--- config.mk ---
export PLATFORM = ihp-sg13g2
export DESIGN_NAME = instr_loader
export DESIGN_NICKNAME = d
export VERILOG_FILES = /design/src/rtl/instr_loader.sv
export SDC_FILE = /design/constraint.sdc
export NUM_CORES = 1
export LEC_CHECK = 0
export ABC_AREA = 1
export BUFFER_PORTS_ARGS = -buffer_cell sg13g2_buf_2
export CORE_MARGIN = 24
export CORE_UTILIZATION = 38
export CTS_CLUSTER_SIZE = 7
export DETAILED_ROUTE_END_ITERATION = 8
export HOLD_SLACK_MARGIN = 0.1
export PLACE_DENSITY = 0.6
export REMOVE_ABC_BUFFERS = 1
export SLEW_MARGIN = 0
export SYNTH_ARGS = -nofsm -noshare
export SYNTH_HDL_FRONTEND = slang
export SYNTH_SLANG_ARGS = --single-unit
--- constraint.sdc ---
create_clock -name clk -period 0.8 [get_ports clk]
set_input_delay 0.04 -clock clk [delete_from_list [all_inputs] [get_ports clk]]
set_output_delay 0.04 -clock clk [all_outputs]
set_load 0.01 [all_outputs]
--- src/rtl/instr_loader.sv ---
// instr_loader: boot-time program loader sitting in front of the pipelined CPU.
// Assembles a little-endian byte stream into WIDTH-bit words, writes them to
// instruction memory at addresses 0..INSTRACTION_NUMBERS-1 and keeps the CPU in
// reset until the whole program has been written.
// Optional build macro LOADER_CHECKSUM_EN: adds a trailing checksum byte and an
// ERROR state. Without it, DONE follows the final write and error is tied low.
//
// state | meaning
// ------+--------------------------------------------------------------
// IDLE  | waiting for start, CPU held in reset
// RECV  | accepting bytes of the current word (byte_ready=1)
// WRITE | one-cycle memory write of the assembled word
// CHECK | accepting the single checksum byte (checksum build only)
// DONE  | program loaded, CPU released, only rst leaves
// ERROR | checksum mismatch, CPU held in reset (checksum build only)

module instr_loader #(
   parameter  int WIDTH               = 32,
   parameter  int INSTRACTION_NUMBERS = 8,
   localparam int AW                  = (INSTRACTION_NUMBERS > 1) ? $clog2(INSTRACTION_NUMBERS) : 1
) (
   input  logic             clk,
   input  logic             rst,
   input  logic             start,
   input  logic [7:0]       byte_data,
   input  logic             byte_valid,
   output logic             byte_ready,
   output logic             imem_we,
   output logic [AW-1:0]    imem_addr,
   output logic [WIDTH-1:0] imem_wdata,
   output logic             cpu_rst,
   output logic             busy,
   output logic             done,
   output logic             error
);

   localparam int BYTES = WIDTH / 8;
   localparam int BCW   = (BYTES > 1) ? $clog2(BYTES) : 1;

   localparam logic [BCW-1:0] LAST_BYTE = BCW'(BYTES - 1);
   localparam logic [AW-1:0]  LAST_WORD = AW'(INSTRACTION_NUMBERS - 1);

   localparam logic [2:0] ST_IDLE  = 3'd0;
   localparam logic [2:0] ST_RECV  = 3'd1;
   localparam logic [2:0] ST_WRITE = 3'd2;
   localparam logic [2:0] ST_DONE  = 3'd3;
`ifdef LOADER_CHECKSUM_EN
   localparam logic [2:0] ST_CHECK = 3'd4;
   localparam logic [2:0] ST_ERROR = 3'd5;
   localparam logic [2:0] ST_FINAL = ST_CHECK;
`else
   localparam logic [2:0] ST_FINAL = ST_DONE;
`endif

   logic [2:0]       state;
   logic [2:0]       state_nxt;
   logic [BCW-1:0]   byte_cnt;
   logic [AW-1:0]    word_cnt;
   logic [WIDTH-1:0] asm_word;
   logic [WIDTH-1:0] asm_nxt;
   logic             accept;
   logic             last_byte;
   logic             last_word;
   logic             restart;
   logic             ready_nxt;
   logic             busy_nxt;
`ifdef LOADER_CHECKSUM_EN
   logic [7:0]       sum;
   logic [7:0]       sum_nxt;
`endif

   assign accept    = byte_valid && byte_ready;
   assign last_byte = (byte_cnt == LAST_BYTE);
   assign last_word = (word_cnt == LAST_WORD);

`ifdef LOADER_CHECKSUM_EN
   assign restart = start && ((state == ST_IDLE) || (state == ST_ERROR));
   assign sum_nxt = sum + byte_data;
`else
   assign restart = start && (state == ST_IDLE);
`endif

   // Drop the incoming byte into its little-endian lane of the word being built.
   always_comb begin
      asm_nxt = asm_word;
      for (int i = 0; i < BYTES; i++) begin
         if (byte_cnt == BCW'(i)) begin
            asm_nxt[8*i +: 8] = byte_data;
         end
      end
   end

   // Next-state decision and the registered-output values that follow from it.
   always_comb begin
      state_nxt = state;
      case (state)
         ST_IDLE: begin
            if (start) begin
               state_nxt = ST_RECV;
            end
         end
         ST_RECV: begin
            if (accept && last_byte) begin
               state_nxt = ST_WRITE;
            end
         end
         ST_WRITE: begin
            if (last_word) begin
               state_nxt = ST_FINAL;
            end else begin
               state_nxt = ST_RECV;
            end
         end
`ifdef LOADER_CHECKSUM_EN
         ST_CHECK: begin
            if (accept) begin
               state_nxt = (sum_nxt == 8'h00) ? ST_DONE : ST_ERROR;
            end
         end
         ST_ERROR: begin
            if (start) begin
               state_nxt = ST_RECV;
            end
         end
`endif
         ST_DONE: begin
            state_nxt = ST_DONE;
         end
         default: begin
            state_nxt = ST_IDLE;
         end
      endcase

      ready_nxt = (state_nxt == ST_RECV);
`ifdef LOADER_CHECKSUM_EN
      ready_nxt = ready_nxt || (state_nxt == ST_CHECK);
`endif
      busy_nxt  = ready_nxt || (state_nxt == ST_WRITE);
   end

   // State register and the status/handshake outputs, all registered.
   always_ff @(posedge clk) begin
      if (rst) begin
         state      <= ST_IDLE;
         byte_ready <= 1'b0;
         imem_we    <= 1'b0;
         cpu_rst    <= 1'b1;
         busy       <= 1'b0;
         done       <= 1'b0;
      end else begin
         state      <= state_nxt;
         byte_ready <= ready_nxt;
         imem_we    <= (state_nxt == ST_WRITE);
         cpu_rst    <= (state_nxt != ST_DONE);
         busy       <= busy_nxt;
         done       <= (state_nxt == ST_DONE);
      end
   end

   // Byte/word counters, word assembly and the memory write address/data.
   always_ff @(posedge clk) begin
      if (rst) begin
         byte_cnt   <= '0;
         word_cnt   <= '0;
         asm_word   <= '0;
         imem_addr  <= '0;
         imem_wdata <= '0;
      end else if (restart) begin
         byte_cnt <= '0;
         word_cnt <= '0;
         asm_word <= '0;
      end else if ((state == ST_RECV) && accept) begin
         asm_word <= asm_nxt;
         if (last_byte) begin
            byte_cnt   <= '0;
            imem_addr  <= word_cnt;
            imem_wdata <= asm_nxt;
         end else begin
            byte_cnt <= byte_cnt + BCW'(1);
         end
      end else if ((state == ST_WRITE) && !last_word) begin
         word_cnt <= word_cnt + AW'(1);
      end
   end

`ifdef LOADER_CHECKSUM_EN
   // Running modulo-256 sum over every data byte plus the checksum byte.
   always_ff @(posedge clk) begin
      if (rst) begin
         sum <= 8'h00;
      end else if (restart) begin
         sum <= 8'h00;
      end else if (((state == ST_RECV) || (state == ST_CHECK)) && accept) begin
         sum <= sum_nxt;
      end
   end

   // Error flag follows the ERROR state; a restart clears it.
   always_ff @(posedge clk) begin
      if (rst) begin
         error <= 1'b0;
      end else begin
         error <= (state_nxt == ST_ERROR);
      end
   end
`else
   assign error = 1'b0;
`endif

endmodule
# Word-level counts from Yosys, hierarchy flattened
# Index checks and enable logic that the tools add are counted.
# classes
n_eq_ne	11
mul	0
mux	9
n_lt_le_gt_ge	0
n_bitwise	2
add_sub_neg	2
div	0
n_shift	0
reduce_logical	12
# op_table
op	count
$mux 8	4
$eq 3x2->1 const B	4
$pmux 3 s4	1
$eq 3x1->1 const B	2
$mux 3	2
$logic_and 1x1->1	5
$eq 2x2->1 const B	2
$mux 2	2
$add 3x1->3 const B	1
$eq 3x3->1 const B	1
$logic_not 3->1	1
$ne 3x2->1 const B	1
$reduce_and 3->1	1
$add 2x1->2 const B	1
$eq 2x1->1 const B	1
$logic_not 2->1	1
$not 1->1	2
$reduce_and 2->1	1
$reduce_or 2->1	1
$logic_not 1->1	1
$logic_or 1x1->1	1
# word_totals
memories	0
regBits	80
mem_bits_rw	0
rom_bits	0
out_inout_bits	41
elab_cells	47
latchBits	0

# Longest topological paths before layout
# Gate-level depths: netlist (run 1).
# logic_depth
ltp_word	6
mapped_depth	8

# Worst setup path after synthesis (run 1)
# No wires, ideal clock.
# synth_path
kind	reg2reg
from	register byte_cnt[0]
to	register imem_wdata[10]
arrival_ns	0.726
path_slack_ns	-0.047
path_stages_with_launch	8
path_buffers	1
t_required_ns	0.679
synth_period_minus_slack_ns	0.847
path_cell_list	dfrbpq_1 nand2_1 nor2_2 nand2b_2 inv_2 nand2_2 buf_4 a21oi_2
# synth_between
elab_chain_cells	2
word_cells_on_any_way	4
cone_classes	2 x eq/ne; 1 x mux; 1 x reduce/logical
# synth_rtl
item	line	source
start: declaration	57	logic [BCW-1:0] byte_cnt;
start signal: assignment	179	byte_cnt <= byte_cnt + BCW'(1);
$eq 2x2->1 or $eq 2x1->1 (tied branches)	73, 87	
$reduce_and 3->1 (no line) or $mux 8 (tied branches)	n/a	
end signal: assignment	177	imem_wdata <= asm_nxt;
end: declaration	30	output logic [WIDTH-1:0] imem_wdata,
# Several ways; a longest one is shown, not always the timed one.
# A chain may end at the register's enable or synchronous reset.

# Worst setup path in the final report (run 1)
# layout_path
from	register byte_cnt[0]
to	register imem_wdata[4]
# layout_between
elab_chain_cells	2
word_cells_on_any_way	4
cone_classes	1 x eq/ne; 1 x mux; 2 x reduce/logical
# layout_rtl
item	line
$eq 2x2->1 or $logic_not 2->1 (tied branches)	73, 87
$reduce_and 3->1 (no line) or $mux 8 (tied branches)	n/a
# Several ways; a longest one is shown, not always the timed one.

==> flow_summary.yaml, run 1 <==
cts:
  clk_latency_ns: 0.34
  ctsHtreeMaxLevel: 4
  clock_sinks: 71
  cts_tree: "built"
  clk_pin_slew_ns: 0.04
  clockBufferDepth: 2
  root_buffer: "buf_4"
  cts_buffers: 17
  cts_hold_buffers: 10
synthesis:
  synth_comb_area_leader: "simple AND/OR/NAND/NOR gates"
  yosysTopAreaCell: "dfrbpq_1"
  synth_cells: 376
  syn-cell-area_mm2: 0.006011
  synth-xor-area-share: 0
  ys_types: 21
  yosysMostFrequentCell: "nor2_1"
  synth-compound-area-share: 0.1355
  yosys.area_share.simple: 0.2182
  synthTopCellsByCount: "nor2_1, dfrbpq_1, nand2_1"
  yosys_warnings: 1
  ys_seq_area_frac: 0.5786
  synth_area_per_cell_um2: 15.99
  muxShareOfSynthArea: 0
  synth-main-ff-cell: "dfrbpq_1"
  synth.area.top_cells: "dfrbpq_1, nor2_1, o21ai_1"
  yosys.area.top_type_share: 0.5786
  synth_seq_cells: 71
place:
  globalplace.congestion: 0.4891
  io_buffers: 51
  dp_hpwl_um: 9220
  post-place-cells: 531
  dp_slack_ns: -0.1588
  placed_area_mm2: 0.007504
global_route:
  grt_max_degree: 17
  grt_pass1_vias: 3063
  antenna_found_initial: 0
  grt_usage: 0.05723
  grt_overflow: 0
  grt_pass1_wl_um: 19740
timing:
  layout_setup_ws_ns: -0.1254
  fanout_violations: 1
  finClkSkew_ns: 0.006433
  worst_slew_pin_slew_ns: 0.1932
  relSlewSlack: 0.9230
  clock.fmax_mhz: 1081
  period_share: 1.157
  finalCriticalPeriod_ns: 0.9254
  final-hold-violation-count: 0
  rsz0062_at_grt: "yes"
  setup-violations-final: 66
  report.final.slew_viol_count: 0
power_and_ir_drop:
  pwr-share-comb: 0.049
  p_sw_w: 0.001224
  p_clk_frac: 0.328
  seqPwrFrac: 0.624
  p_int_w: 0.006548
  leakagePower_nw: 451.4
  report.power.total_w: 0.007772
  p_per_area_mw_per_mm2: 868.3
  p_sw_frac: 0.1575
  ir_worst_vdd_mv: 13.32
finish:
  drive_above_1_share: 0.3711
  fillCellCount: 846
  instances_no_fill: 582
  area_growth_pct: 48.90
  final_util: 0.5884
  regArea_mm2: 0.003487
  finalNetCount: 587
  fin_area_mm2: 0.008950
  insertedDiodeCount: 0
  multiInputGateArea_mm2: 0.002439
worst_setup_path:
  max_stage_delay_ns: 0.22
  startpoint_type: "flip-flop"
  crit_chain: "buf_2 > nor2_2 > buf_8 > buf_16 > buf_8 > a21oi_2 > nand2_2 > a21oi_2"
  required_ns: 1.01
  worstSetupPathType: "flip-flop to flip-flop"
  r2r-start: "byte_cnt[0]"
  cp.arrival_ns: 1.14
  startpoint: "byte_cnt[0]"
  crit_path_max_fanout: 6
  worstRegToRegCells: 8
  crit_path_end_kind: "flip-flop"
  critPathSlowestCell: "dfrbpq_2"
drt:
  num_vias: 2914
  ant_nets: 0
  wl_per_cell_um: 22.12
  viasPerCell: 5.007
  wl_metal4_um: 159
  drtIter0Drc: 155
  first_pass_iters: 4
  drc: 0
  routed_wl_um: 12870
  metal2_length_um: 7455
  metal3WireLength_um: 5228
die:
  die_w_um: 173.8
  start_util: 0.3952
  core.rowCount: 32
  die_h_um: 173.8
  n_tap_cell: 0
  design.core.area_mm2: 0.01521
  ios: 53
  die_area_mm2: 0.03020
min_path:
  hold_class: "input port to flip-flop"
  hp-start: "byte_valid"
  whs_path_depth: 6
outcome:
  violations: "fanout limit, setup timing"
  status: "complete, but fails checks"
run:
  drv_cap: 0
==> state kept, by name (all words and copies together), names as in the netlist <==
name and count:
state 2, byte_ready 1, asm_word 24, imem_addr 3, cpu_rst 1, imem_we 1, imem_wdata 32, busy 1
done 1, word_cnt 3, byte_cnt 2
==> placed cells by master (no fill, tap or decap) <==
cell           instances
o21ai_1               45
tielo                  1
buf_2                 63
tiehi                 71
a21oi_2               28
inv_2                  4
inv_1                 25
nor2b_1                4
inv_8                  1
buf_8                 39
dfrbpq_1              66
nor3_1                 8
dfrbpq_2               5
inv_4                  3
dlygate4sd3_1         10
a21oi_1               12
nand3_1                3
nand2_1               41
nand2_2               12
nor3_2                 5
nor2_2                39
and2_1                 1
buf_4                  7
buf_1                 23
buf_16                 8
nor2_1                56
nand2b_2               2
==> critical path: cells and delay by family, from the launching register on <==
| family | cells | cell delay, ns |
|---|---|---|
| buf+inv | 4 | 0.33 |
| compound gates | 2 | 0.15 |
| flops | 1 | 0.22 |
| simple gates | 2 | 0.10 |
==> cells by family after synthesis <==
kind of cell / Yosys count
buffers and inverters: 47
other: 2
and+or+nand+nor: 171
DFF: 71
AOI/OAI and AO/OA: 85
==> final cells by class <==
type,count,area share
timing repair buffer,133,0.2116
clock buffer,17,0.04379
clock inverter,9,0.005473
tie,72,0.05838
multi-input combinational,256,0.2725
inverter,24,0.01865
sequential,71,0.3896
==> final timing paths <==
kind	slack, ns	to
worst min-delay path	0.11	asm_word[17]
worst min register to register	0.29	imem_addr[1]
worst max register to register	-0.13	imem_wdata[4]
worst max-delay path	-0.13	imem_wdata[4]
==> per-layer routing <==
| metal | global-route usage | vias up | part of all wire |
|---|---|---|---|
| Metal1 | - | 1605 | - |
| Metal2 | 0.1467 | 1271 | 0.58 |
| Metal3 | 0.08866 | 36 | 0.41 |
| Metal4 | 0 | 2 | 0.012 |
| Metal5 | 0 | - | 0.0023 |
==> metrics by stage <==
step	hold WS, ns	setup TNS (ns)
floorplan	0.09272	-34.87
global placement	0.2372	-5.323
detailed placement	0.2369	-6.323
CTS	0.08332	-3.671
global route	0.09397	-9.277
finish	0.1078	-5.027
==> repair_timing <==
action | 4_1_cts | 5_1_grt
setup buffers | 9 | 9
endpoints found under the setup margin | 66 | 68
pin swaps | 25 | 29
hold endpoints to repair | 62 | 2
resized for setup | 48 | 71
==> power by group through the flow <==
| stage | clock, W | sequential, W | combinational [W] |
|---|---|---|---|
| final | 0.00255 | 0.00485 | 0.000377 |
| after global routing | 0.00277 | 0.00485 | 0.000415 |
| after CTS | 0.00263 | 0.00485 | 0.000339 |
| after detailed placement | 0 | 0.00489 | 0.000275 |
| after global placement | 0 | 0.00489 | 0.000273 |
| after floorplan | 0 | 0.00489 | 0.000129 |
Note: power is estimated with default switching activity, not from simulation.
==> run 2: changes to the inputs <==
==> constraint.sdc (replaced) <==
create_clock -name clk -period 0.8 [get_ports clk]
set_input_delay 0.16 -clock clk [delete_from_list [all_inputs] [get_ports clk]]
set_output_delay 0.16 -clock clk [all_outputs]
set_load 0.01 [all_outputs]
==> flow_summary.yaml, run 2 (same netlist as run 1, synthesis figures left out) <==
die:
  die_area_mm2: 0.03020
  start_util: 0.3952
  ios: 53
  die_h_um: 173.8
  die_w_um: 173.8
  n_tap_cell: 0
  core.rowCount: 32
  design.core.area_mm2: 0.01521
power_and_ir_drop:
  p_per_area_mw_per_mm2: 806.7
  leakagePower_nw: 428.2
  report.power.total_w: 0.007817
  ir_worst_vdd_mv: 21.19
global_route:
  grt_usage: 0.05752
  antenna_found_initial: 0
  grt_max_degree: 17
  grt_overflow: 0
  grt_pass1_vias: 3070
  grt_pass1_wl_um: 19980
finish:
  fillCellCount: 788
  fin_area_mm2: 0.009691
  regArea_mm2: 0.003522
  top_register: "imem_wdata"
  drive_above_1_share: 0.4078
  instances_no_fill: 613
  final_cell_mix: "tiehi, buf_8, nor2_1, dfrbpq_1, buf_1"
  area_growth_pct: 61.21
  largest_reg_flops: 32
  top_regs: "imem_wdata: 32 flops, asm_word: 24 flops"
  insertedDiodeCount: 0
  layout_commonest_cell: "tiehi"
  multiInputGateArea_mm2: 0.002469
  finalNetCount: 618
  final_util: 0.6370
drt:
  drc: 0
  ant_nets: 0
  viasPerCell: 4.958
  metal2_length_um: 7732
  drtIter0Drc: 115
  wl_per_cell_um: 21.77
  first_pass_iters: 4
  routed_wl_um: 13350
  metal3WireLength_um: 5383
  num_vias: 3039
  wl_metal4_um: 230
timing:
  finalCriticalPeriod_ns: 0.9777
  period_share: 1.222
  final-hold-violation-count: 0
  finClkSkew_ns: 0.004223
  clock.fmax_mhz: 1023
  fanout_violations: 1
  setup-violations-final: 69
  report.final.slew_viol_count: 0
  layout_setup_ws_ns: -0.1777
  rsz0062_at_grt: "yes"
  relSlewSlack: 0.9226
  worst_slew_pin_slew_ns: 0.1942
place:
  placed_area_mm2: 0.007510
  globalplace.congestion: 0.4924
  post-place-cells: 535
  io_buffers: 51
  dp_slack_ns: -0.2243
  dp_hpwl_um: 9301
worst_setup_path:
  max_stage_delay_ns: 0.21
  worstSetupPathType: "flip-flop to flip-flop"
  crit_path_max_fanout: 6
  required_ns: 1.02
  startpoint_type: "flip-flop"
  crit_path_end_kind: "flip-flop"
  cp.arrival_ns: 1.19
  path_delay_family: "simple AND/OR/NAND/NOR gates"
  path_buf_inv: 2
  critPathSlowestCell: "dfrbpq_2"
  crit_chain: "buf_8 > nand2b_2 > buf_4 > nand2_1 > o21ai_1 > nor2_1 > a21oi_2"
cts:
  clock_sinks: 71
  clk_latency_ns: 0.34
  cts_buffers: 17
  clk_pin_slew_ns: 0.04
  ctsHtreeMaxLevel: 4
  clockBufferDepth: 2
  root_buffer: "buf_4"
  cts_tree: "built"
min_path:
  hold_class: "input port to flip-flop"
outcome:
  status: "complete, but fails checks"
  violations: "fanout limit, setup timing"
run:
  drv_cap: 0
run 2: cell count changes in the layout (fill, tap and decap cells not counted), sizes merged:
cell	before	now
dlygate4sd3	10	9
buf	140	172
run 2: cell type report:
type / instances / area share
sequential: 71 / 0.3634
timing repair buffer: 164 / 0.2640
clock inverter: 9 / 0.005055
multi-input combinational: 256 / 0.2548
clock buffer: 17 / 0.04044
tie: 72 / 0.05392
inverter: 24 / 0.01835
run 2: tightest hold or removal path, stage by stage:
cell and delay [ns]:
buf_2 0.06, inv_1 0.07, a21oi_2 0.08, nand2_2 0.03
a21oi_2 0.05
run 2: power by group:
part | total, W | internal (W) | switching, W
clock network | 0.00255 | 0.00154 | 0.00101
logic | 0.000416 | 0.000200 | 0.000217
registers | 0.00485 | 0.00484 | 0.0000117
run 2: what timing repair did:
item,CTS,global route
pin swaps,9,30
endpoints found under the hold margin,9,0
endpoints found under the setup margin,70,106
gates resized for setup,50,140
setup buffers,13,33
hold buffers,9,0
run 2: layer usage:
layer | vias up | part of all wire | global-route usage
Metal5 | - | 0 | 0
Metal4 | 0 | 0.017 | 0
Metal3 | 62 | 0.40 | 0.08617
Metal2 | 1314 | 0.58 | 0.1512
Metal1 | 1663 | - | -
run 2: final timing paths:
check                from              to  slack (ns)  cells past startpoint
max           byte_cnt[1]  imem_wdata[11]       -0.18                      7
min          byte_data[0]   imem_wdata[0]        0.15                      5
max reg2reg   byte_cnt[1]  imem_wdata[11]       -0.18                      7
min reg2reg  imem_addr[1]    imem_addr[1]        0.28                      2
run 2: metrics by stage:
stage / hold WS, ns / TNS, ns
floorplan: 0.2127 / -34.87
global placement: 0.2743 / -8.484
detailed placement: 0.2787 / -9.590
CTS: 0.1266 / -5.337
global route: 0.1485 / -11.67
finish: 0.1519 / -7.105
==> run 3: changes to the inputs <==
CAP_MARGIN = 25   (was default)
CORE_UTILIZATION = 35   (was 38)
PLACE_DENSITY = 0.56   (was 0.6)
==> flow_summary.yaml, run 3 (same netlist as run 1, synthesis figures left out) <==
die:
  design.core.area_mm2: 0.01684
  n_tap_cell: 0
  start_util: 0.3569
  die_area_mm2: 0.03206
  die_h_um: 179.1
  core.rowCount: 34
  ios: 53
  die_w_um: 179.1
drt:
  routed_wl_um: 13040
  wl_per_cell_um: 21.09
  drtIter0Drc: 100
  viasPerCell: 4.751
  first_pass_iters: 4
  drc: 0
  ant_nets: 0
  num_vias: 2936
run:
  drv_cap: 0
timing:
  rsz0062_at_grt: "yes"
  period_share: 1.186
  finalCriticalPeriod_ns: 0.9489
  fin_tns_setup_ns: -6.019
  fanout_violations: 1
  layout_setup_ws_ns: -0.1489
  finClkSkew_ns: 0.007034
  relSlewSlack: 0.9223
  report.final.slew_viol_count: 0
  final-hold-violation-count: 0
  worst_slew_pin_slew_ns: 0.1947
  clock.fmax_mhz: 1054
  setup-violations-final: 66
worst_setup_path:
  path_buf_inv: 2
  worstSetupPathType: "flip-flop to flip-flop"
  required_ns: 1.01
  crit_path_end_kind: "flip-flop"
  crit_path_max_fanout: 6
  critPathSlowestCell: "dfrbpq_2"
  crit_top_cell: "buf_1"
  cp.arrival_ns: 1.16
  startpoint_type: "flip-flop"
  max_stage_delay_ns: 0.20
  crit_chain: "buf_1 > nand2_2 > buf_1 > o21ai_1 > nand2_1 > a21oi_2"
  r2r_setup_slack_ns: -0.15
  path_delay_family: "simple AND/OR/NAND/NOR gates"
global_route:
  grt_use_metal2: 0.1348
  grt_pass1_vias: 3172
  grt_max_degree: 17
  grt_usage: 0.05622
  antenna_found_initial: 0
  grt_overflow: 0
  gr-usage-metal4: 0.002143
  gr-usage-metal3: 0.09278
  grt_pass1_wl_um: 19890
  busiest_layer: "Metal2"
cts:
  clk_pin_slew_ns: 0.03
  clockBufferDepth: 2
  cts_buffers: 17
  root_buffer: "buf_4"
  cts_tree: "built"
  clk_latency_ns: 0.34
  ctsHtreeMaxLevel: 4
  clock_sinks: 71
finish:
  area_growth_pct: 53.82
  layout_commonest_cell: "tiehi"
  finalNetCount: 623
  top_regs: "imem_wdata: 32 flops, asm_word: 24 flops"
  insertedDiodeCount: 0
  instances_no_fill: 618
  final_cell_mix: "tiehi, nor2_1, buf_8, buf_1"
  drive_above_1_share: 0.3479
  top_register: "imem_wdata"
  largest_reg_flops: 32
  final_util: 0.5490
power_and_ir_drop:
  ir_worst_vdd_mv: 6.727
  leakagePower_nw: 535.6
  p_per_area_mw_per_mm2: 844.2
place:
  io_buffers: 51
  post-place-cells: 540
  globalplace.congestion: 0.4774
  dp_hpwl_um: 9610
outcome:
  violations: "fanout limit, setup timing"
  status: "complete, but fails checks"
min_path:
  hold_class: "input port to flip-flop"
[run 3: through the flow]
step	power, W	cell area, um^2	setup WS [ns]	hold slack, ns
final	0.007806	9246	-0.1489	0.1067
after global placement	0.005169	7506	-0.1746	0.2737
after global routing	0.008061	9246	-0.2093	0.1042
after CTS	0.007827	8461	-0.1123	0.1088
after detailed placement	0.005173	7506	-0.1720	0.2796
after floorplan	0.005021	6269	-0.7409	0.2127
[run 3: worst paths after layout]
check / from / to / cells past startpoint
worst min-delay path: rst / imem_wdata[0] / 3
worst max-delay path: byte_cnt[1] / imem_wdata[17] / 6
worst max register to register: byte_cnt[1] / imem_wdata[17] / 6
worst min register to register: imem_addr[1] / imem_addr[1] / 2
[run 3: report_power, final]
part / total [W] / internal, W / switching, W
Combinational: 0.000383 / 0.000179 / 0.000204
Sequential: 0.00485 / 0.00484 / 0.0000122
Clock: 0.00257 / 0.00154 / 0.00103
Total: 0.00781 / 0.00656 / 0.00125
[run 3: cell type report]
class	instances	area (um^2)
clock buffer	17	391.9
clock inverter	9	48.99
fill	974	7595
tie	72	522.5
multi-input combinational	256	2353
inverter	24	181.4
sequential	71	3516
timing repair buffer	169	2232
[run 3: layer usage]
metal / vias to the layer above / wire length [um] / share of wire
Metal1: 1669 / - / -
Metal4: 0 / 157 / 0.012
Metal2: 1251 / 7198 / 0.55
Metal5: - / 0 / 0
Metal3: 16 / 5679 / 0.44
[run 3: what timing repair did]
item / CTS / global route
resized for setup: 58 / 76
hold buffers: 8 / 0
pin swaps: 16 / 22
hold endpoints to repair: 8 / 0
endpoints found under the setup margin: 79 / 107
setup buffers: 13 / 32
[run 3: worst register-to-register path, delay by kind of cell, from the launching register on]
family | cells | stage delay (ns)
AO/OA/AOI/OAI | 2 | 0.21
AND/OR/NAND/NOR | 2 | 0.22
flip-flops | 1 | 0.20
buffers and inverters | 2 | 0.19
